This run uses the IHP SG13G2 PDK with a modified .lib file. The gates' delay, capacitance and power values were changed, so the results differ from those of the original IHP SG13G2. The other PDK files (.lef, .gds, wire RC) are unchanged.

**config.mk**
```make
export PLATFORM = ihp-sg13g2
export DESIGN_NAME = wave_mem_loader_flat
export DESIGN_NICKNAME = d
export VERILOG_FILES = /design/src/rtl/wave_mem_loader_pkg.sv /design/src/rtl/wave_mem_loader_if.sv /design/src/rtl/wave_mem_loader.sv /design/src/flat_wrapper.sv
export SDC_FILE = /design/constraint.sdc
export NUM_CORES = 1
export LEC_CHECK = 0
export BUFFER_PORTS_ARGS = -buffer_cell sg13g2_buf_2
export CORE_MARGIN = 30
export CORE_UTILIZATION = 46
export DETAILED_ROUTE_END_ITERATION = 8
export LIB_FILES = /design/modified/sg13g2_stdcell_typ_1p20V_25C.lib
export PLACE_DENSITY_LB_ADDON = 0.3
export SYNTH_ARGS = -nofsm -noshare
export SYNTH_HDL_FRONTEND = slang
export SYNTH_SLANG_ARGS = --single-unit
```
**constraint.sdc**
```tcl
create_clock -name clk_in -period 1.14 [get_ports clk_in]
set_clock_uncertainty 0.1 [all_clocks]
set_input_delay 0.228 -clock clk_in [delete_from_list [all_inputs] [get_ports clk_in]]
set_output_delay 0.228 -clock clk_in [all_outputs]
set_load 0.005 [all_outputs]
```
**src/rtl/wave_mem_loader_pkg.sv**
```systemverilog
// Shared tone-generator constants and types: wave memory geometry, sample
// width and the loader state encoding, used by the loader and the wave memory.
package wave_mem_loader_pkg;

  localparam int WAVE_DEPTH    = 32;
  localparam int WAVE_ADDR_W   = 5;
  localparam int WAVE_SAMPLE_W = 4;
  localparam int WAVE_BYTE_W   = 2 * WAVE_SAMPLE_W;
  localparam int WAVE_LEN_W    = 6;

  localparam logic [WAVE_LEN_W-1:0] LEN_ONE  = 6'd1;
  localparam logic [WAVE_LEN_W-1:0] LEN_FULL = 6'd32;

  typedef enum logic [2:0] {
    ST_IDLE      = 3'd0,
    ST_WAIT_BYTE = 3'd1,
    ST_WR_HI     = 3'd2,
    ST_WR_LO     = 3'd3,
    ST_DONE      = 3'd4
  } load_state_e;

  // A zero length or any length beyond the memory depth loads the whole table.
  function automatic logic [WAVE_LEN_W-1:0] norm_len(input logic [WAVE_LEN_W-1:0] len);
    logic [WAVE_LEN_W-1:0] res;
    if ((len == 6'd0) || (len > LEN_FULL)) begin
      res = LEN_FULL;
    end else begin
      res = len;
    end
    return res;
  endfunction

endpackage

```
**src/rtl/wave_mem_loader_if.sv**
```systemverilog
// Load-request, byte-stream and wave-memory write bus of the wave loader.
// master = stimulus/controller side, slave = the loader itself.
interface wave_mem_loader_if import wave_mem_loader_pkg::*; ();

  logic                     load_start_in;
  logic [WAVE_ADDR_W-1:0]   load_addr_in;
  logic [WAVE_LEN_W-1:0]    load_len_in;
  logic [WAVE_BYTE_W-1:0]   byte_data_in;
  logic                     byte_valid_in;
  logic                     byte_ready_out;
  logic [WAVE_ADDR_W-1:0]   mem_write_addr_out;
  logic [WAVE_SAMPLE_W-1:0] mem_write_data_out;
  logic                     mem_write_en_out;
  logic                     busy_out;
  logic                     done_out;

  modport master (
    output load_start_in,
    output load_addr_in,
    output load_len_in,
    output byte_data_in,
    output byte_valid_in,
    input  byte_ready_out,
    input  mem_write_addr_out,
    input  mem_write_data_out,
    input  mem_write_en_out,
    input  busy_out,
    input  done_out
  );

  modport slave (
    input  load_start_in,
    input  load_addr_in,
    input  load_len_in,
    input  byte_data_in,
    input  byte_valid_in,
    output byte_ready_out,
    output mem_write_addr_out,
    output mem_write_data_out,
    output mem_write_en_out,
    output busy_out,
    output done_out
  );

endinterface

```
**src/rtl/wave_mem_loader.sv**
```systemverilog
// Streams packed byte pairs of samples into the wave memory, high nibble
// first, starting at a captured address for a captured number of samples.
module wave_mem_loader import wave_mem_loader_pkg::*; #(
  parameter int ADDR_W   = WAVE_ADDR_W,
  parameter int SAMPLE_W = WAVE_SAMPLE_W
) (
  input  logic             clk_in,
  input  logic             rst_in,
  wave_mem_loader_if.slave bus
);

  localparam int BYTE_W = 2 * SAMPLE_W;

  load_state_e             state_q, state_d;
  logic [ADDR_W-1:0]       addr_q, addr_d;
  logic [WAVE_LEN_W-1:0]   cnt_q, cnt_d;
  logic [BYTE_W-1:0]       byte_q, byte_d;
  logic                    ready_q, ready_d;
  logic                    wen_q, wen_d;
  logic [SAMPLE_W-1:0]     data_q, data_d;
  logic                    busy_q, busy_d;
  logic                    done_q, done_d;

  // Next-state, address/count bookkeeping and byte capture.
  always_comb begin
    state_d = state_q;
    addr_d  = addr_q;
    cnt_d   = cnt_q;
    byte_d  = byte_q;
    case (state_q)
      ST_IDLE: begin
        if (bus.load_start_in) begin
          addr_d  = ADDR_W'(bus.load_addr_in);
          cnt_d   = norm_len(bus.load_len_in);
          state_d = ST_WAIT_BYTE;
        end else begin
          state_d = ST_IDLE;
        end
      end
      ST_WAIT_BYTE: begin
        if (bus.byte_valid_in) begin
          byte_d  = BYTE_W'(bus.byte_data_in);
          state_d = ST_WR_HI;
        end else begin
          state_d = ST_WAIT_BYTE;
        end
      end
      ST_WR_HI: begin
        addr_d = addr_q + ADDR_W'(1);
        cnt_d  = cnt_q - LEN_ONE;
        if (cnt_q == LEN_ONE) begin
          state_d = ST_DONE;
        end else begin
          state_d = ST_WR_LO;
        end
      end
      ST_WR_LO: begin
        addr_d = addr_q + ADDR_W'(1);
        cnt_d  = cnt_q - LEN_ONE;
        if (cnt_q == LEN_ONE) begin
          state_d = ST_DONE;
        end else begin
          state_d = ST_WAIT_BYTE;
        end
      end
      ST_DONE: begin
        state_d = ST_IDLE;
      end
      default: begin
        state_d = ST_IDLE;
      end
    endcase
  end

  // Output flops are loaded from the upcoming state so they line up with it.
  always_comb begin
    ready_d = (state_d == ST_WAIT_BYTE);
    wen_d   = (state_d == ST_WR_HI) || (state_d == ST_WR_LO);
    busy_d  = (state_d != ST_IDLE);
    done_d  = (state_d == ST_DONE);
    case (state_d)
      ST_WR_HI: data_d = byte_d[BYTE_W-1:SAMPLE_W];
      ST_WR_LO: data_d = byte_d[SAMPLE_W-1:0];
      default:  data_d = '0;
    endcase
  end

  // State and output registers; reset aborts any load in progress.
  always_ff @(posedge clk_in or posedge rst_in) begin
    if (rst_in) begin
      state_q <= ST_IDLE;
      addr_q  <= '0;
      cnt_q   <= '0;
      byte_q  <= '0;
      ready_q <= 1'b0;
      wen_q   <= 1'b0;
      data_q  <= '0;
      busy_q  <= 1'b0;
      done_q  <= 1'b0;
    end else begin
      state_q <= state_d;
      addr_q  <= addr_d;
      cnt_q   <= cnt_d;
      byte_q  <= byte_d;
      ready_q <= ready_d;
      wen_q   <= wen_d;
      data_q  <= data_d;
      busy_q  <= busy_d;
      done_q  <= done_d;
    end
  end

  // addr_q already holds the address of the sample being strobed.
  always_comb begin
    bus.byte_ready_out     = ready_q;
    bus.mem_write_addr_out = WAVE_ADDR_W'(addr_q);
    bus.mem_write_data_out = WAVE_SAMPLE_W'(data_q);
    bus.mem_write_en_out   = wen_q;
    bus.busy_out           = busy_q;
    bus.done_out           = done_q;
  end

endmodule

```
**src/flat_wrapper.sv**
```systemverilog
// flat-port wrapper written by rule: the top's interface ports become plain ports
module wave_mem_loader_flat import wave_mem_loader_pkg::*;
#(
  parameter int ADDR_W   = WAVE_ADDR_W,
  parameter int SAMPLE_W = WAVE_SAMPLE_W
)
  (clk_in, rst_in, bus_load_start_in, bus_load_addr_in, bus_load_len_in, bus_byte_data_in, bus_byte_valid_in, bus_byte_ready_out, bus_mem_write_addr_out, bus_mem_write_data_out, bus_mem_write_en_out, bus_busy_out, bus_done_out);
  wave_mem_loader_if bus_i ();
  input  logic clk_in;
  input  logic rst_in;
  input wire logic [$bits(bus_i.load_start_in)-1:0] bus_load_start_in;
  input wire logic [$bits(bus_i.load_addr_in)-1:0] bus_load_addr_in;
  input wire logic [$bits(bus_i.load_len_in)-1:0] bus_load_len_in;
  input wire logic [$bits(bus_i.byte_data_in)-1:0] bus_byte_data_in;
  input wire logic [$bits(bus_i.byte_valid_in)-1:0] bus_byte_valid_in;
  output wire logic [$bits(bus_i.byte_ready_out)-1:0] bus_byte_ready_out;
  output wire logic [$bits(bus_i.mem_write_addr_out)-1:0] bus_mem_write_addr_out;
  output wire logic [$bits(bus_i.mem_write_data_out)-1:0] bus_mem_write_data_out;
  output wire logic [$bits(bus_i.mem_write_en_out)-1:0] bus_mem_write_en_out;
  output wire logic [$bits(bus_i.busy_out)-1:0] bus_busy_out;
  output wire logic [$bits(bus_i.done_out)-1:0] bus_done_out;
  assign bus_i.load_start_in = bus_load_start_in;
  assign bus_i.load_addr_in = bus_load_addr_in;
  assign bus_i.load_len_in = bus_load_len_in;
  assign bus_i.byte_data_in = bus_byte_data_in;
  assign bus_i.byte_valid_in = bus_byte_valid_in;
  assign bus_byte_ready_out = bus_i.byte_ready_out;
  assign bus_mem_write_addr_out = bus_i.mem_write_addr_out;
  assign bus_mem_write_data_out = bus_i.mem_write_data_out;
  assign bus_mem_write_en_out = bus_i.mem_write_en_out;
  assign bus_busy_out = bus_i.busy_out;
  assign bus_done_out = bus_i.done_out;
  wave_mem_loader #(.ADDR_W(ADDR_W), .SAMPLE_W(SAMPLE_W)) u_core (.clk_in(clk_in), .rst_in(rst_in), .bus(bus_i));
endmodule
```
**ihp-sg13g2_excerpts/config.mk**
```make
# Some lines of ihp-sg13g2/config.mk
# The design's config.mk overrides what is set with ?=.
export DONT_USE_CELLS += \
sg13g2_lgcp_1 \
sg13g2_sighold \
sg13g2_slgcp_1 \
sg13g2_dfrbp_2
export MIN_ROUTING_LAYER    ?= Metal2
export MAX_ROUTING_LAYER    ?= Metal5
```
**ihp-sg13g2_excerpts/tech.lef**
```lef
# Some lines of ihp-sg13g2/lef/sg13g2_tech.lef
LAYER Metal2
  TYPE ROUTING ;
  DIRECTION VERTICAL ;
  PITCH 0.48 ;
  WIDTH 0.20 ;
END Metal2
LAYER Metal3
  TYPE ROUTING ;
  DIRECTION HORIZONTAL ;
  PITCH 0.42 ;
  WIDTH 0.20 ;
END Metal3
LAYER Metal4
  TYPE ROUTING ;
  DIRECTION VERTICAL ;
  PITCH 0.48 ;
  WIDTH 0.20 ;
END Metal4
LAYER Metal5
  TYPE ROUTING ;
  DIRECTION HORIZONTAL ;
  PITCH 0.42 ;
  WIDTH 0.20 ;
END Metal5
# Some lines of ihp-sg13g2/lef/sg13g2_stdcell.lef
SITE CoreSite
  CLASS CORE ;
  SIZE 0.48 BY 3.78 ;
END CoreSite
```
**ihp-sg13g2_excerpts/setRC.tcl**
```tcl
# Some lines of ihp-sg13g2/setRC.tcl
# Resistance in kohm and capacitance in pF, per um of wire. Final timing uses extracted values instead.
set_layer_rc -layer Metal2 -resistance 2.53519E-03 -capacitance 1.69121E-04
set_layer_rc -layer Metal3 -resistance 1.54329E-03 -capacitance 1.82832E-04
set_layer_rc -layer Metal4 -resistance 6.31424E-04 -capacitance 1.66454E-04
set_layer_rc -layer Metal5 -resistance 6.84051E-04 -capacitance 8.57431E-05
set_wire_rc -signal -resistance 2.07259E-03 -capacitance 1.73072E-04
set_wire_rc -clock -resistance 2.48603E-03 -capacitance 1.44812E-04
```
**ihp-sg13g2_excerpts/modified/cells.lib**
```liberty
/* Modified .lib (not the original IHP SG13G2 values) */
/* Excerpt of the modified library that the flow read. It holds, for a selection of cell families,
   the type with the most instances after synthesis (run 1). It also covers part of the worst setup
   path after layout (run 1). Delay tables are given for some arcs of that path, cut to the rows and
   columns near its slews and loads. Where several tables fit an arc's edges, the slowest sets its
   delay; tables that set no delay on this path are left out. Further tables are examples, with
   their first few index points only. Other cells, attributes and tables are omitted. */
/* /design/modified/sg13g2_stdcell_typ_1p20V_25C.lib (modified) */
library (sg13g2_stdcell_typ_1p20V_25C) {
  delay_model : table_lookup;
  capacitive_load_unit (1,pf);
  leakage_power_unit : "1pW";
  time_unit : "1ns";
  voltage_unit : "1V";
  nom_voltage : 1.2;
  power_lut_template (POWER_7x7ds1) {
    variable_1 : input_transition_time;
    variable_2 : total_output_net_capacitance;
  }
  lu_table_template (TIMING_DELAY_7x7ds1) {
    variable_1 : input_net_transition;
    variable_2 : total_output_net_capacitance;
  }
  power_lut_template (passive_POWER_7x1ds1) {
    variable_1 : input_transition_time;
  }
  cell (sg13g2_a21o_1) {
    area : 12.7008;
    pin (X) {
      direction : "output";
      function : "((A1*A2)+B1)";
      timing () {
        related_pin : "A2";
        timing_sense : positive_unate;
        timing_type : combinational;
        when : "!B1";
        cell_fall (TIMING_DELAY_7x7ds1) {
          index_1 ("0.0186, 0.0966");
          index_2 ("0.001, 0.0234");
          values ( \
            "0.135747, 0.222795", \
            "0.177935, 0.265872" \
          );
        }
      }
    }
    pin (A1) {
      direction : "input";
      capacitance : 0.00228277;
    }
    pin (A2) {
      direction : "input";
      capacitance : 0.00235817;
    }
    pin (B1) {
      direction : "input";
      capacitance : 0.00221057;
    }
  }
  cell (sg13g2_a22oi_1) {
    area : 10.8486;
    cell_leakage_power : 111.092;
    pin (Y) {
      direction : "output";
      function : "!((A1*A2)+(B1*B2))";
      internal_power () {
        related_pin : "B2";
        rise_power (POWER_7x7ds1) {
          index_1 ("0.0186, 0.0966, 0.174");
          index_2 ("0.001, 0.0234, 0.039");
          values ( \
            "0.00239442, 0.00262052, 0.00260961", \
            "0.0021494, 0.0024113, 0.0024672", \
            "0.00219789, 0.00239334, 0.00238544" \
          );
        }
      }
    }
    pin (A1) {
      direction : "input";
      capacitance : 0.00260703;
    }
    pin (A2) {
      direction : "input";
      capacitance : 0.00260038;
    }
    pin (B1) {
      direction : "input";
      capacitance : 0.00255181;
    }
    pin (B2) {
      direction : "input";
      capacitance : 0.00253293;
    }
  }
  cell (sg13g2_and2_1) {
    area : 9.072;
    cell_leakage_power : 173.389;
    pin (X) {
      direction : "output";
      function : "(A*B)";
      timing () {
        related_pin : "A";
        timing_sense : positive_unate;
        timing_type : combinational;
        cell_rise (TIMING_DELAY_7x7ds1) {
          index_1 ("0.0966, 0.174, 0.3294");
          index_2 ("0.001, 0.0234");
          values ( \
            "0.132958, 0.227131", \
            "0.161475, 0.256763", \
            "0.201779, 0.301005" \
          );
        }
      }
    }
    pin (A) {
      direction : "input";
      capacitance : 0.00241543;
    }
    pin (B) {
      direction : "input";
      capacitance : 0.00240931;
    }
  }
  cell (sg13g2_buf_4) {
    area : 14.5152;
    cell_leakage_power : 374.463;
    pin (X) {
      direction : "output";
      function : "A";
      timing () {
        related_pin : "A";
        timing_sense : positive_unate;
        timing_type : combinational;
        cell_rise (TIMING_DELAY_7x7ds1) {
          index_1 ("0.0186, 0.0966, 0.174");
          index_2 ("0.001, 0.0936, 0.156");
          values ( \
            "0.0666109, 0.137684, 0.179064", \
            "0.105808, 0.177993, 0.219158", \
            "0.133545, 0.208054, 0.249061" \
          );
        }
      }
    }
    pin (A) {
      direction : "input";
      capacitance : 0.00362811;
    }
  }
  cell (sg13g2_dfrbpq_1) {
    area : 48.9888;
    cell_leakage_power : 745.353;
    pin (Q) {
      direction : "output";
      function : "IQ";
    }
    pin (CLK) {
      direction : "input";
      capacitance : 0.00246502;
      internal_power () {
        rise_power (passive_POWER_7x1ds1) {
          index_1 ("0.0186, 0.0966, 0.174");
          values ( \
            "0.0150236, 0.0144983, 0.0145342" \
          );
        }
      }
    }
    pin (D) {
      direction : "input";
      capacitance : 0.00126346;
    }
    pin (RESET_B) {
      direction : "input";
      capacitance : 0.00452713;
    }
    ff (IQ,IQN) {
      clear : "RESET_B'";
      clocked_on : "CLK";
      next_state : "D";
    }
  }
  cell (sg13g2_dfrbpq_2) {
    area : 50.8032;
    pin (Q) {
      direction : "output";
      function : "IQ";
      timing () {
        related_pin : "CLK";
        timing_sense : non_unate;
        timing_type : rising_edge;
        cell_fall (TIMING_DELAY_7x7ds1) {
          index_1 ("0.0186, 0.0966, 0.174");
          index_2 ("0.001, 0.0468, 0.078");
          values ( \
            "0.165128, 0.226877, 0.261586", \
            "0.202329, 0.264007, 0.298753", \
            "0.227391, 0.289064, 0.323814" \
          );
        }
      }
    }
    pin (CLK) {
      direction : "input";
      capacitance : 0.00247336;
    }
    pin (D) {
      direction : "input";
      capacitance : 0.00126672;
    }
    pin (RESET_B) {
      direction : "input";
      capacitance : 0.00456634;
    }
    ff (IQ,IQN) {
      clear : "RESET_B'";
      clocked_on : "CLK";
      next_state : "D";
    }
  }
  cell (sg13g2_inv_1) {
    area : 5.4432;
    cell_leakage_power : 69.3035;
    pin (Y) {
      direction : "output";
      function : "!(A)";
      timing () {
        related_pin : "A";
        timing_sense : negative_unate;
        timing_type : combinational;
        cell_rise (TIMING_DELAY_7x7ds1) {
          index_1 ("0.0186, 0.0966, 0.174");
          index_2 ("0.001, 0.0234");
          values ( \
            "0.0170687, 0.0704644", \
            "0.0330617, 0.105725", \
            "0.0410512, 0.133655" \
          );
        }
      }
    }
    pin (A) {
      direction : "input";
      capacitance : 0.00252336;
    }
  }
  cell (sg13g2_mux2_2) {
    area : 19.9584;
    cell_leakage_power : 392.801;
    pin (X) {
      direction : "output";
      function : "(!S*A0)+(S*A1)";
      timing () {
        related_pin : "A0";
        timing_sense : positive_unate;
        timing_type : combinational;
        cell_rise (TIMING_DELAY_7x7ds1) {
          index_1 ("0.0186, 0.0966, 0.174");
          index_2 ("0.001, 0.0468, 0.078");
          values ( \
            "0.100813, 0.187893, 0.237411", \
            "0.143012, 0.230593, 0.280029", \
            "0.173668, 0.263089, 0.312509" \
          );
        }
      }
    }
    pin (A0) {
      direction : "input";
      capacitance : 0.00313245;
    }
    pin (A1) {
      direction : "input";
      capacitance : 0.00324906;
    }
    pin (S) {
      direction : "input";
      capacitance : 0.00569766;
    }
  }
  cell (sg13g2_nand3_1) {
    area : 9.072;
    cell_leakage_power : 133.393;
    pin (Y) {
      direction : "output";
      function : "!(A*B*C)";
      timing () {
        related_pin : "A";
        timing_sense : negative_unate;
        timing_type : combinational;
        cell_rise (TIMING_DELAY_7x7ds1) {
          index_1 ("0.0186, 0.0966");
          index_2 ("0.001, 0.0234, 0.039");
          values ( \
            "0.0212634, 0.0741914, 0.11008", \
            "0.0409142, 0.109865, 0.146908" \
          );
        }
      }
    }
    pin (A) {
      direction : "input";
      capacitance : 0.00236141;
    }
    pin (B) {
      direction : "input";
      capacitance : 0.00246778;
    }
    pin (C) {
      direction : "input";
      capacitance : 0.00244292;
    }
  }
  cell (sg13g2_nor3_1) {
    area : 9.072;
    cell_leakage_power : 74.1656;
    pin (Y) {
      direction : "output";
      function : "!(A+B+C)";
    }
    pin (A) {
      direction : "input";
      capacitance : 0.00289054;
    }
    pin (B) {
      direction : "input";
      capacitance : 0.00290137;
    }
    pin (C) {
      direction : "input";
      capacitance : 0.00278281;
    }
  }
  cell (sg13g2_nor4_1) {
    area : 10.8864;
    pin (Y) {
      direction : "output";
      function : "!(A+B+C+D)";
      timing () {
        related_pin : "A";
        timing_sense : negative_unate;
        timing_type : combinational;
        cell_rise (TIMING_DELAY_7x7ds1) {
          index_1 ("0.0186, 0.0966, 0.174");
          index_2 ("0.001, 0.0234");
          values ( \
            "0.130933, 0.43234", \
            "0.159512, 0.4618", \
            "0.178554, 0.48362" \
          );
        }
      }
    }
    pin (A) {
      direction : "input";
      capacitance : 0.00286728;
    }
    pin (B) {
      direction : "input";
      capacitance : 0.00288288;
    }
    pin (C) {
      direction : "input";
      capacitance : 0.00285344;
    }
    pin (D) {
      direction : "input";
      capacitance : 0.00271929;
    }
  }
  cell (sg13g2_nor4_2) {
    area : 21.7728;
    pin (Y) {
      direction : "output";
      function : "!(A+B+C+D)";
      timing () {
        related_pin : "C";
        timing_sense : negative_unate;
        timing_type : combinational;
        cell_fall (TIMING_DELAY_7x7ds1) {
          index_1 ("0.0186, 0.0966, 0.174");
          index_2 ("0.001, 0.0468, 0.078");
          values ( \
            "0.0311294, 0.0907791, 0.130018", \
            "0.0637306, 0.143991, 0.185929", \
            "0.0819632, 0.185023, 0.233577" \
          );
        }
      }
    }
    pin (A) {
      direction : "input";
      capacitance : 0.00552852;
    }
    pin (B) {
      direction : "input";
      capacitance : 0.00548847;
    }
    pin (C) {
      direction : "input";
      capacitance : 0.00544518;
    }
    pin (D) {
      direction : "input";
      capacitance : 0.00531261;
    }
  }
  cell (sg13g2_o21ai_1) {
    area : 9.072;
    cell_leakage_power : 93.7136;
    pin (Y) {
      direction : "output";
      function : "!((A1+A2)*B1)";
      timing () {
        related_pin : "A1";
        timing_sense : negative_unate;
        timing_type : combinational;
        cell_rise (TIMING_DELAY_7x7ds1) {
          index_1 ("0.0186, 0.0966");
          index_2 ("0.001, 0.0234");
          values ( \
            "0.062831, 0.210209", \
            "0.0896274, 0.24067" \
          );
        }
      }
      internal_power () {
        related_pin : "B1";
        rise_power (POWER_7x7ds1) {
          index_1 ("0.0186, 0.0966, 0.174");
          index_2 ("0.001, 0.0234, 0.039");
          values ( \
            "0.00162257, 0.00211461, 0.00210731", \
            "0.00147563, 0.00188848, 0.00192582", \
            "0.00161769, 0.00174989, 0.00188053" \
          );
        }
      }
    }
    pin (A1) {
      direction : "input";
      capacitance : 0.00252866;
    }
    pin (A2) {
      direction : "input";
      capacitance : 0.00250545;
    }
    pin (B1) {
      direction : "input";
      capacitance : 0.00240722;
    }
  }
  cell (sg13g2_or4_1) {
    area : 14.5152;
    cell_leakage_power : 86.8763;
    pin (X) {
      direction : "output";
      function : "(A+B+C+D)";
      timing () {
        related_pin : "A";
        timing_sense : positive_unate;
        timing_type : combinational;
        cell_rise (TIMING_DELAY_7x7ds1) {
          index_1 ("0.0186, 0.0966, 0.174");
          index_2 ("0.001, 0.0234, 0.039");
          values ( \
            "0.056742, 0.11524, 0.152356", \
            "0.0929292, 0.151299, 0.188427", \
            "0.117935, 0.177342, 0.214335" \
          );
        }
      }
    }
    pin (A) {
      direction : "input";
      capacitance : 0.00243258;
    }
    pin (B) {
      direction : "input";
      capacitance : 0.00234732;
    }
    pin (C) {
      direction : "input";
      capacitance : 0.00231653;
    }
    pin (D) {
      direction : "input";
      capacitance : 0.00223935;
    }
  }
}
```
The following results are with the modified .lib, not the original.
; ---- Word-level counts from Yosys, hierarchy flattened
; Cells that the tools add are included.
[word_totals]
ramBits = 0
regBits = 30
output_inout_bits = 13
mem_bits_ro = 0
mem_count = 0
in_bits = 23
latch_bits = 0
[classes]
bitwise_logic = 0
n_mul = 0
div_mod_pow = 0
n_addsub = 2
shifts = 0
n_eq_ne = 9
muxes = 13
magnitude_cmp = 1
reduce_logical = 8
[ops]
columns = op, count
row1 = two-way mux 8 bit, 2
row2 = "equality test 3 x 2 -> 1 bit, second input constant", 4
row3 = two-way mux 6 bit, 2
row4 = one-hot mux 3 bit (4 select lines), 1
row5 = one-hot mux 6 bit (2 select lines), 1
row6 = one-hot mux 5 bit (2 select lines), 1
row7 = one-hot mux 4 bit (2 select lines), 1
row8 = "equality test 3 x 1 -> 1 bit, second input constant", 2
row9 = "equality test 6 x 1 -> 1 bit, second input constant", 1
row10 = "greater-than comparator 6 bit, second input constant", 1
row11 = zero test 6 bit, 1
row12 = two-way mux 3 bit, 2
row13 = "subtractor 6 x 1 -> 6 bit, second input constant", 1
row14 = "adder 5 x 1 -> 5 bit, second input constant", 1
row15 = two-way mux 5 bit, 1
row16 = "equality test 3 bit, second input constant", 1
row17 = zero test 3 bit, 1
row18 = nonzero test 3 bit, 1
row19 = logical OR 1 bit, 2
row20 = two-way mux 2 bit, 1
row21 = "inequality test 2 bit, second input constant", 1
row22 = AND reduction 2 bit, 1
row23 = nonzero test 2 bit, 1
row24 = OR reduction 2 bit, 1
row25 = two-way mux 1 bit, 1

; ---- Logic depth before layout (Yosys ltp)
; Gate-level depths: netlist (run 1).
[depth]
ltp_word = 5
ltp_mapped = 7
ltp_nobuf = 4

; ---- Worst setup path after synthesis (run 1)
; No wires, ideal clock.
[synth_timing]
path_type = register to register
startpoint = register u_core.bus.mem_write_en_out (netlist name)
endpoint = register u_core.data_q[0] (netlist: u_core.bus.mem_write_data_out[0])
setup_ns = 0.120
n_path_buf = 1
stages_incl_launch_ff = 6
path_slack_ns = -0.016
arrival_ns = 0.936
t_required_ns = 0.920
cell_sequence = dfrbpq_1 nor2_2 and3_1 buf_8 mux2_2 a21o_1
[synth_lines]
columns = element, line
row1 = "end signal, assigned", wave_mem_loader.sv:107  ; data_q <= data_d;
row2 = "end, declared", wave_mem_loader.sv:20  ; logic [SAMPLE_W-1:0] data_q, data_d;

; ---- Final worst setup path (run 1)
[layout_timing]
startpoint = register u_core.cnt_q[3]
endpoint = register u_core.data_q[3] (netlist: u_core.bus.mem_write_data_out[3])
[layout_between]
elab_chain_cells = 5
word_cells_on_any_way = 7
[layout_lines]
columns = element, line
row1 = "start, declared", wave_mem_loader.sv:16  ; logic [WAVE_LEN_W-1:0] cnt_q, cnt_d;
row2 = "start signal, assigned", wave_mem_loader.sv:103  ; cnt_q <= cnt_d;
row3 = equality test 6 x 1 -> 1 bit *, "wave_mem_loader.sv:51, wave_mem_loader.sv:60"
row4 = two-way mux 3 bit (on tied branches), "wave_mem_loader.sv:60, wave_mem_loader.sv:51"
row5 = one-hot mux 3 bit (4 select lines) *, wave_mem_loader.sv:30  ; case (state_q)
row6 = equality test 3 x 2 -> 1 bit, wave_mem_loader.sv:81  ; case (state_d)
row7 = one-hot mux 4 bit (2 select lines) *, wave_mem_loader.sv:81
row8 = named net u_core.data_d[3], wave_mem_loader.sv:20
; Mark *: on every way through the listed nets, which the timed path passes. The rest lies on a longest branch.
; A chain may end at the register's enable or synchronous reset.

; ---- The excerpt's cells in the synthesized netlist (run 1)
[synth_cells_by_type]
columns = lib_cell, count, area_um2
row1 = dfrbpq_1, 24, 1175.7
row2 = o21ai_1, 13, 117.9
row3 = a22oi_1, 9, 97.6
row4 = nand3_1, 8, 72.6
row5 = inv_1, 8, 43.5
row6 = and2_1, 7, 63.5
row7 = a21o_1, 6, 76.2
row8 = nor3_1, 5, 45.4
row9 = mux2_2, 4, 79.8
row10 = buf_4, 2, 29.0
row11 = or4_1, 2, 29.0
row12 = nor4_1, 2, 21.8
row13 = nor4_2, 1, 21.8
row14 = other types (16), 39, 388.3
row15 = total, 130, 2262.2

; ---- Slew, load and delay along the final worst setup path (run 1)
; Loads are pin plus wire capacitance. Wire resistance can move a delay away from a plain table lookup.
[layout_launch]
path_type = register to register
launch_clk_at_ns = 0.1773
[layout_path_arcs]
columns = lib_cell, arc, edges, wire_delay_in_ns, input_transition_ns, fanout, output_load_pF, cell_delay_ns, t_out_ns
row1 = dfrbpq_2, CLK -> Q, rise -> fall, 0.0000, 0.0425, 4, 0.0186, 0.2001, 0.3774
row2 = nor4_1, A -> Y, fall -> rise, 0.0002, 0.0408, 2, 0.0085, 0.2405, 0.6180
row3 = and2_1, A -> X, rise -> rise, 0.0001, 0.2301, 2, 0.0148, 0.2352, 0.8533
row4 = nor4_2, C -> Y, rise -> fall, 0.0003, 0.1007, 5, 0.0200, 0.0984, 0.9520
row5 = a21o_1, A2 -> X, fall -> fall, 0.0003, 0.0644, 1, 0.0028, 0.1674, 1.1197
[layout_capture]
arrival_ns = 1.1198
t_required_ns = 1.1006
path_slack_ns = -0.0191

The following results are with the modified .lib, not the original.
==> run metrics, run 1 <==
XOR/XNOR Fraction of Synth Area=0%; clock share of power=8.8%; nets=217; top_reg_cell synth=dfrbpq_1; Synth area leaders=dfrbpq_1 52%, o21ai_1 5.2%, a22oi_1 4.3%; I/O pins=36; largest net degree at the start of global routing=9; WP data required=1.10 ns; Unique masters post-synth=29; routability cong.=0.529; simple-gate share of the synthesized area=22.9%; worst-path fanout max=5; Sequential Power Share=60.9%; CP top delay family=simple AND/OR/NAND/NOR gates; first-pass GRT wire length=8.01 mm; violated checks=negative setup slack; Hold Path Class=in2reg; hold_sp=bus_load_addr_in[0]; initial antenna violation count=0; crit path kind=reg2reg; Tapcell Cnt=0; 1st-pass router iterations=5; hold path cells=3; DR WL/cell=27.4 um; Power Dens Cells=1390 mW/mm^2; Final WS setup=-0.0191 ns; Antenna Cells=0; Tmin final=1.16 ns; pins over their fanout limit=0; Core ar.=0.00474 mm^2; clock-pin slew on the worst setup and hold paths=0.04 ns; Data arrival, critical path=1.12 ns; share of layout cells above drive strength 1=35.9%; global route overflow=0; max cap viols=0; vias in the first global route=1167; CTS root buf=buf_4; Switching Share=23.3%; Initial Util=47.8%; Max stage delay on crit path=0.24 ns; Register-to-Register Path Depth=4; crit start category=flip-flop; Mapped Cells=130; Clock Latency Late Sink=0.18 ns; Final Cycle Share=102%; WP buf/inv=0; Max stage delay cell, worst path=nor4_1; GRT Util Overall=4.16%; Worst-Margin Slew=0.252 ns; WL final=5.34 mm; H-tree Lvls=2; Syn Nets=153; CTS sink count=24; DIE AREA=0.0169 mm^2; Inserted Clock Buffers=5; commonest cells in the netlist=24 x dfrbpq_1, 13 x o21ai_1, 9 x a22oi_1; Port Buf Inserts=35; share of the synthesized area in the top cell type=52.0%; crit-path cells=nor4_1 > and2_1 > nor4_2 > a21o_1; Final Cell Area=0.00287 mm^2; RSZ-0062 raised after global routing=yes; Final setup violation count=4; sequential fraction of the synthesis area=52.0%; Int Pwr=3.06 mW; Slew HR=89.9%; number of core rows=18; Synth Cell Area=0.00226 mm^2; DP HPWL=4.29 mm; fillers=253; Worst R2R Setup Slack=-0.02 ns; Worst R2R Start=u_core.cnt_q[3]; post-synthesis compound-gate area fraction=15.9%; multiplexer share of the synthesized area=3.53%; drc violations=0; leakage power=179 nW; FMAX=863 MHz; hold endpoint=u_core.bus.mem_write_addr_out[0]; Comb power frac=30.3%; Seq cells post-synth=24; vias=1191; r2r endpoint=u_core.bus.mem_write_data_out[3]; syn_area_per_cell=17.4 um^2; initial DRC count=87; drt via density=6.11; yosys warns=1; Slew Viols, Final=0; Hold Vio Cnt, Final=0; DIE HEIGHT=130 um; Area Growth Syn to Fin=26.7%; Synth area leader=dfrbpq_1; Die X=130 um; outcome=finished with violations; Crit. End Element=flip-flop; Setup TNS=-0.0490 ns; placed cell areas=0.00272 mm^2; hold_ws=0.0911 ns; main combinational cell family by area after synthesis=simple AND/OR/NAND/NOR gates; most common cell in the netlist=dfrbpq_1; clk buf depth=2; antenna viol nets, final=0; Peak VDD IR=7900 uV; CTS tree=done; Net Switching=0.931 mW
## area by class of cell
cell class	count	area, um^2	area share (%)
clock buffer	8	94.3	3.29
timing repair buffer	63	555	19.4
inverter	9	50.8	1.77
sequential	24	1190	41.5
multi-input combinational	91	978	34.1
## state kept, by name (all words and copies together) (netlist names)
register	count
u_core.bus.busy_out	1
u_core.bus.done_out	1
u_core.bus.mem_write_addr_out	5
u_core.state_q	1
u_core.byte_q	4
u_core.bus.mem_write_data_out	4
u_core.cnt_q	6
u_core.bus.byte_ready_out	1
u_core.bus.mem_write_en_out	1
## per-layer routing
layer	wire length [um]	global-route usage, %	up-vias
Metal3	2370	7.01	28
Metal5	0	0	-
Metal4	160	0	0
Metal2	2810	9.92	544
Metal1	-	-	619
## worst max-delay path by stage
stage                                startpoint                               end  slack (ns)  depth (start not counted)
floorplan           u_core.bus.mem_write_en_out  u_core.bus.mem_write_data_out[0]        0.02                          5
global placement              bus_byte_valid_in  u_core.bus.mem_write_data_out[3]        0.02                          5
detailed placement            bus_byte_valid_in  u_core.bus.mem_write_data_out[2]     -0.0006                          5
CTS                         u_core.bus.done_out  u_core.bus.mem_write_data_out[2]        0.01                          5
global route                    u_core.cnt_q[3]  u_core.bus.mem_write_data_out[2]       -0.09                          4
finish                          u_core.cnt_q[3]  u_core.bus.mem_write_data_out[3]       -0.02                          4
## worst reg2reg max path, stage delays in order (launching register included)
cell	delay [ns]
dfrbpq_2	0.20
nor4_1	0.24
and2_1	0.24
nor4_2	0.10
a21o_1	0.17
## power by group through the flow
| stage | sequential, mW | combinational, mW | clock (mW) |
|---|---|---|---|
| final | 2.43 | 1.21 | 0.349 |
| after global routing | 2.45 | 1.34 | 0.389 |
| after CTS | 2.40 | 1.17 | 0.356 |
| after detailed placement | 2.42 | 1.17 | 0 |
| after global placement | 2.40 | 1.13 | 0 |
| after floorplan | 2.42 | 0.688 | 0 |
## metrics by stage
stage          setup slack, ns  utilization (%)  total power [mW]  instances
6_report               -0.0191             60.5              3.99        195
5_1_grt                -0.0919             60.5              4.19        195
4_1_cts                 0.0101             59.5              3.93        193
3_5_place_dp         -0.000577             57.5              3.59        185
3_3_place_gp            0.0208             57.5              3.53        185
2_1_floorplan           0.0218                -              3.11        130
## cells by family after synthesis
kind of cell | count (synthesis)
flip-flops | 24
AO/OA/AOI/OAI | 35
multiplexers | 4
AND/OR/NAND/NOR | 52
buffers and inverters | 15
## cell usage in the layout (no fill, tap or decap)
cell type,instances
buf_2,41
buf_1,23
dfrbpq_1,17
o21ai_1,13
a22oi_1,9
inv_1,8
nand3_1,8
nand2_1,8
and2_1,7
dfrbpq_2,7
a21o_1,6
buf_4,6
nor3_1,5
a21oi_1,5
mux2_2,4
and3_1,3
nand4_1,3
nor2_1,3
nand2b_1,2
nor2_2,2
nor4_2,2
or4_1,2
nor2b_2,1
nor4_1,1
inv_2,1
or2_2,1
nor2b_1,1
a21oi_2,1
or3_2,1
nor3_2,1
and3_2,1
a221oi_1,1
buf_8,1
## timing repair
item                                    in CTS  in global routing
hold buffers                                 0                  0
endpoints found under the setup margin       0                 13
setup buffers                                0                  2
resized for setup                            0                 12
Power figures use the tool's default switching activity.
==> run 2: changes to the inputs <==
--- a/config.mk
+++ b/config.mk
@@ -7,2 +7,3 @@
 export LEC_CHECK = 0
+export ABC_CLOCK_PERIOD_IN_PS = 1140
 export BUFFER_PORTS_ARGS = -buffer_cell sg13g2_buf_2
--- a/constraint.sdc
+++ b/constraint.sdc
@@ -4,2 +4,2 @@
 set_output_delay 0.228 -clock clk_in [all_outputs]
-set_load 0.005 [all_outputs]
+set_load 0.05 [all_outputs]
The following results are with the modified .lib, not the original.
==> run 2 against run 1 <==
  * The flow now finishes without violations
  * Largest cell class unchanged
  * Global-route usage is essentially flat
  * Clock-buffer cell count shrank 1
  * Fmax grew 3.3%
  * First-iteration DRC count shrank 21%
  * Worst hold slack gained 0.011 ns
  * Routed wire length shrank 2.8%
  * Die area is the same
  * Clock power shrank 3%
  * Critical path type unchanged
==> run metrics, run 2 (synthesis results as in run 1) <==
CTS root buf=buf_4; crit-path cells=nor2_2 > and3_2 > buf_8 > mux2_2 > a21o_1; Tmin final=1.12 ns (-0.0370 ns); Core ar.=0.00474 mm^2 (unchanged); final std cells w/o fill=201 (+3.1%); crit path kind=reg2reg; routability cong.=0.522 (-1.3%); crit start category=flip-flop; first-pass GRT wire length=7.99 mm (-0.17%); DIE HEIGHT=130 um (unchanged); leakage power=172 nW (-3.7%); WL final=5.19 mm (-2.8%); DIE AREA=0.0169 mm^2 (unchanged); Peak VDD IR=15600 uV (+97%); DR WL/cell=25.8 um (-5.7%); CTS sink count=24 (unchanged); Worst-Margin Slew=0.263 ns (+0.0110 ns); GRT Util Overall=4.11% (-0.041 points); most frequent cells in the layout=43 x buf_2, 26 x buf_1, 13 x o21ai_1, 13 x dfrbpq_1, 11 x dfrbpq_2; Final Cycle Share=98.4% (-3.2 points); RSZ-0062 raised after global routing=yes; Final Cell Area=0.00294 mm^2 (+2.7%); Antenna Cells=0 (unchanged); Most flops, register=u_core.cnt_q; post-layout util=62.1% (+1.6 points); Initial Util=47.8% (unchanged); placed cell areas=0.00274 mm^2 (+0.67%); initial DRC count=69 (-21%); H-tree Lvls=2 (unchanged); I/O pins=36 (unchanged); Cells after DPL=186 (+0.54%); Power Dens Cells=1470 mW/mm^2 (+5.7%); pins over their fanout limit=0 (unchanged); Data arrival, critical path=1.08 ns (-0.04 ns); outcome=complete, no violations; Hold Vio Cnt, Final=0 (unchanged); global route overflow=0 (unchanged); hold-fix buffers at CTS=0 (unchanged); initial antenna violation count=0 (unchanged); vias=1192 (+0.084%); largest net degree at the start of global routing=9 (unchanged); Inserted Clock Buffers=5 (unchanged); Hold Path Class=in2reg; 1st-pass router iterations=4 (-1); drt via density=5.93 (-2.9%); number of core rows=18 (unchanged); Slew Viols, Final=0 (unchanged); share of layout cells above drive strength 1=39.3% (+3.4 points); Final setup violation count=0 (-4); vias in the first global route=1233 (+5.7%); Tapcell Cnt=0 (unchanged); Slew HR=89.5% (-0.44 points); Clock Latency Late Sink=0.17 ns (about the same); clock-pin slew on the worst setup and hold paths=0.04 ns (about the same); max FFs per register=6 (unchanged); worst-path fanout max=7 (+2); Port Buf Inserts=35 (unchanged); drc violations=0 (unchanged); Area Growth Syn to Fin=30.1%; nets=224 (+3.2%); Max stage delay cell, worst path=and3_2; DP HPWL=4.20 mm (-2.1%); antenna viol nets, final=0 (unchanged); max cap viols=0 (unchanged); WP data required=1.10 ns (about the same); most common cell after layout, fill and taps aside=buf_2; Die X=130 um (unchanged); Crit. End Element=flip-flop; Max stage delay on crit path=0.21 ns (-0.03 ns); clk buf depth=2 (unchanged); CTS tree=done; FMAX=891 MHz (+3.3%)
-- run 2: cell count changes in the layout (fill, tap and decap cells not counted), moves of 2 or more --
cell and delta:
dfrbpq_2 +4, dfrbpq_1 -4, buf_2 +2, buf_1 +3
-- run 2: layer usage --
| metal | wire, um | vias up | track usage, % | share of wire, % |
|---|---|---|---|---|
| Metal4 | 78 | 0 | 0 | 1.5 |
| Metal2 | 2710 | 547 | 10.0 | 52 |
| Metal1 | - | 629 | - | - |
| Metal3 | 2400 | 16 | 6.79 | 46 |
| Metal5 | 0 | - | 0 | 0 |
-- run 2: repair_timing --
action,4_1_cts,5_1_grt
setup endpoints to repair,4,16
gates resized for setup,2,13
setup buffers,4,4
pin swaps,2,14
-- run 2: critical path: cells and delay by family, from the launching register on --
kind | cells | cell delay, ns
flip-flops | 1 | 0.19
buffers and inverters | 1 | 0.09
multiplexers | 1 | 0.20
AO/OA/AOI/OAI | 1 | 0.15
AND/OR/NAND/NOR | 2 | 0.28
-- run 2: area by class of cell --
class	count	area (um^2)
fill	255	1790
multi-input combinational	91	992
timing repair buffer	70	617
clock buffer	7	87.1
inverter	9	50.8
sequential	24	1200
-- run 2: report_power, final --
part | internal [mW] | total, mW | switching (mW)
clock | 0.165 | 0.338 | 0.172
sequential | 2.29 | 2.47 | 0.174
combinational | 0.636 | 1.52 | 0.884
-- run 2: stage by stage --
step / worst slack, ns / setup TNS [ns] / total power, mW / hold WS, ns
after floorplan: -0.0535 / -0.214 / 3.41 / 0.174
after global placement: -0.000925 / -0.00130 / 3.84 / 0.198
after detailed placement: -0.0248 / -0.110 / 3.90 / 0.205
after CTS: -0.000388 / -0.000388 / 4.25 / 0.0968
after global routing: -0.0185 / -0.0633 / 4.52 / 0.0934
final: 0.0179 / 0 / 4.33 / 0.102
-- run 2: path summary, 6_finish.rpt --
check	slack, ns	end	depth (start not counted)	from
min in group asynchronous	0.21	u_core.bus.mem_write_addr_out[1]	2	rst_in
max in group asynchronous	0.54	u_core.bus.byte_ready_out	3	rst_in
max	0.02	u_core.bus.mem_write_data_out[3]	5	u_core.bus.done_out
max reg2reg	0.02	u_core.bus.mem_write_data_out[3]	5	u_core.bus.done_out
min	0.10	u_core.cnt_q[0]	3	bus_load_len_in[0]
min reg2reg	0.20	u_core.bus.byte_ready_out	2	u_core.state_q[0]
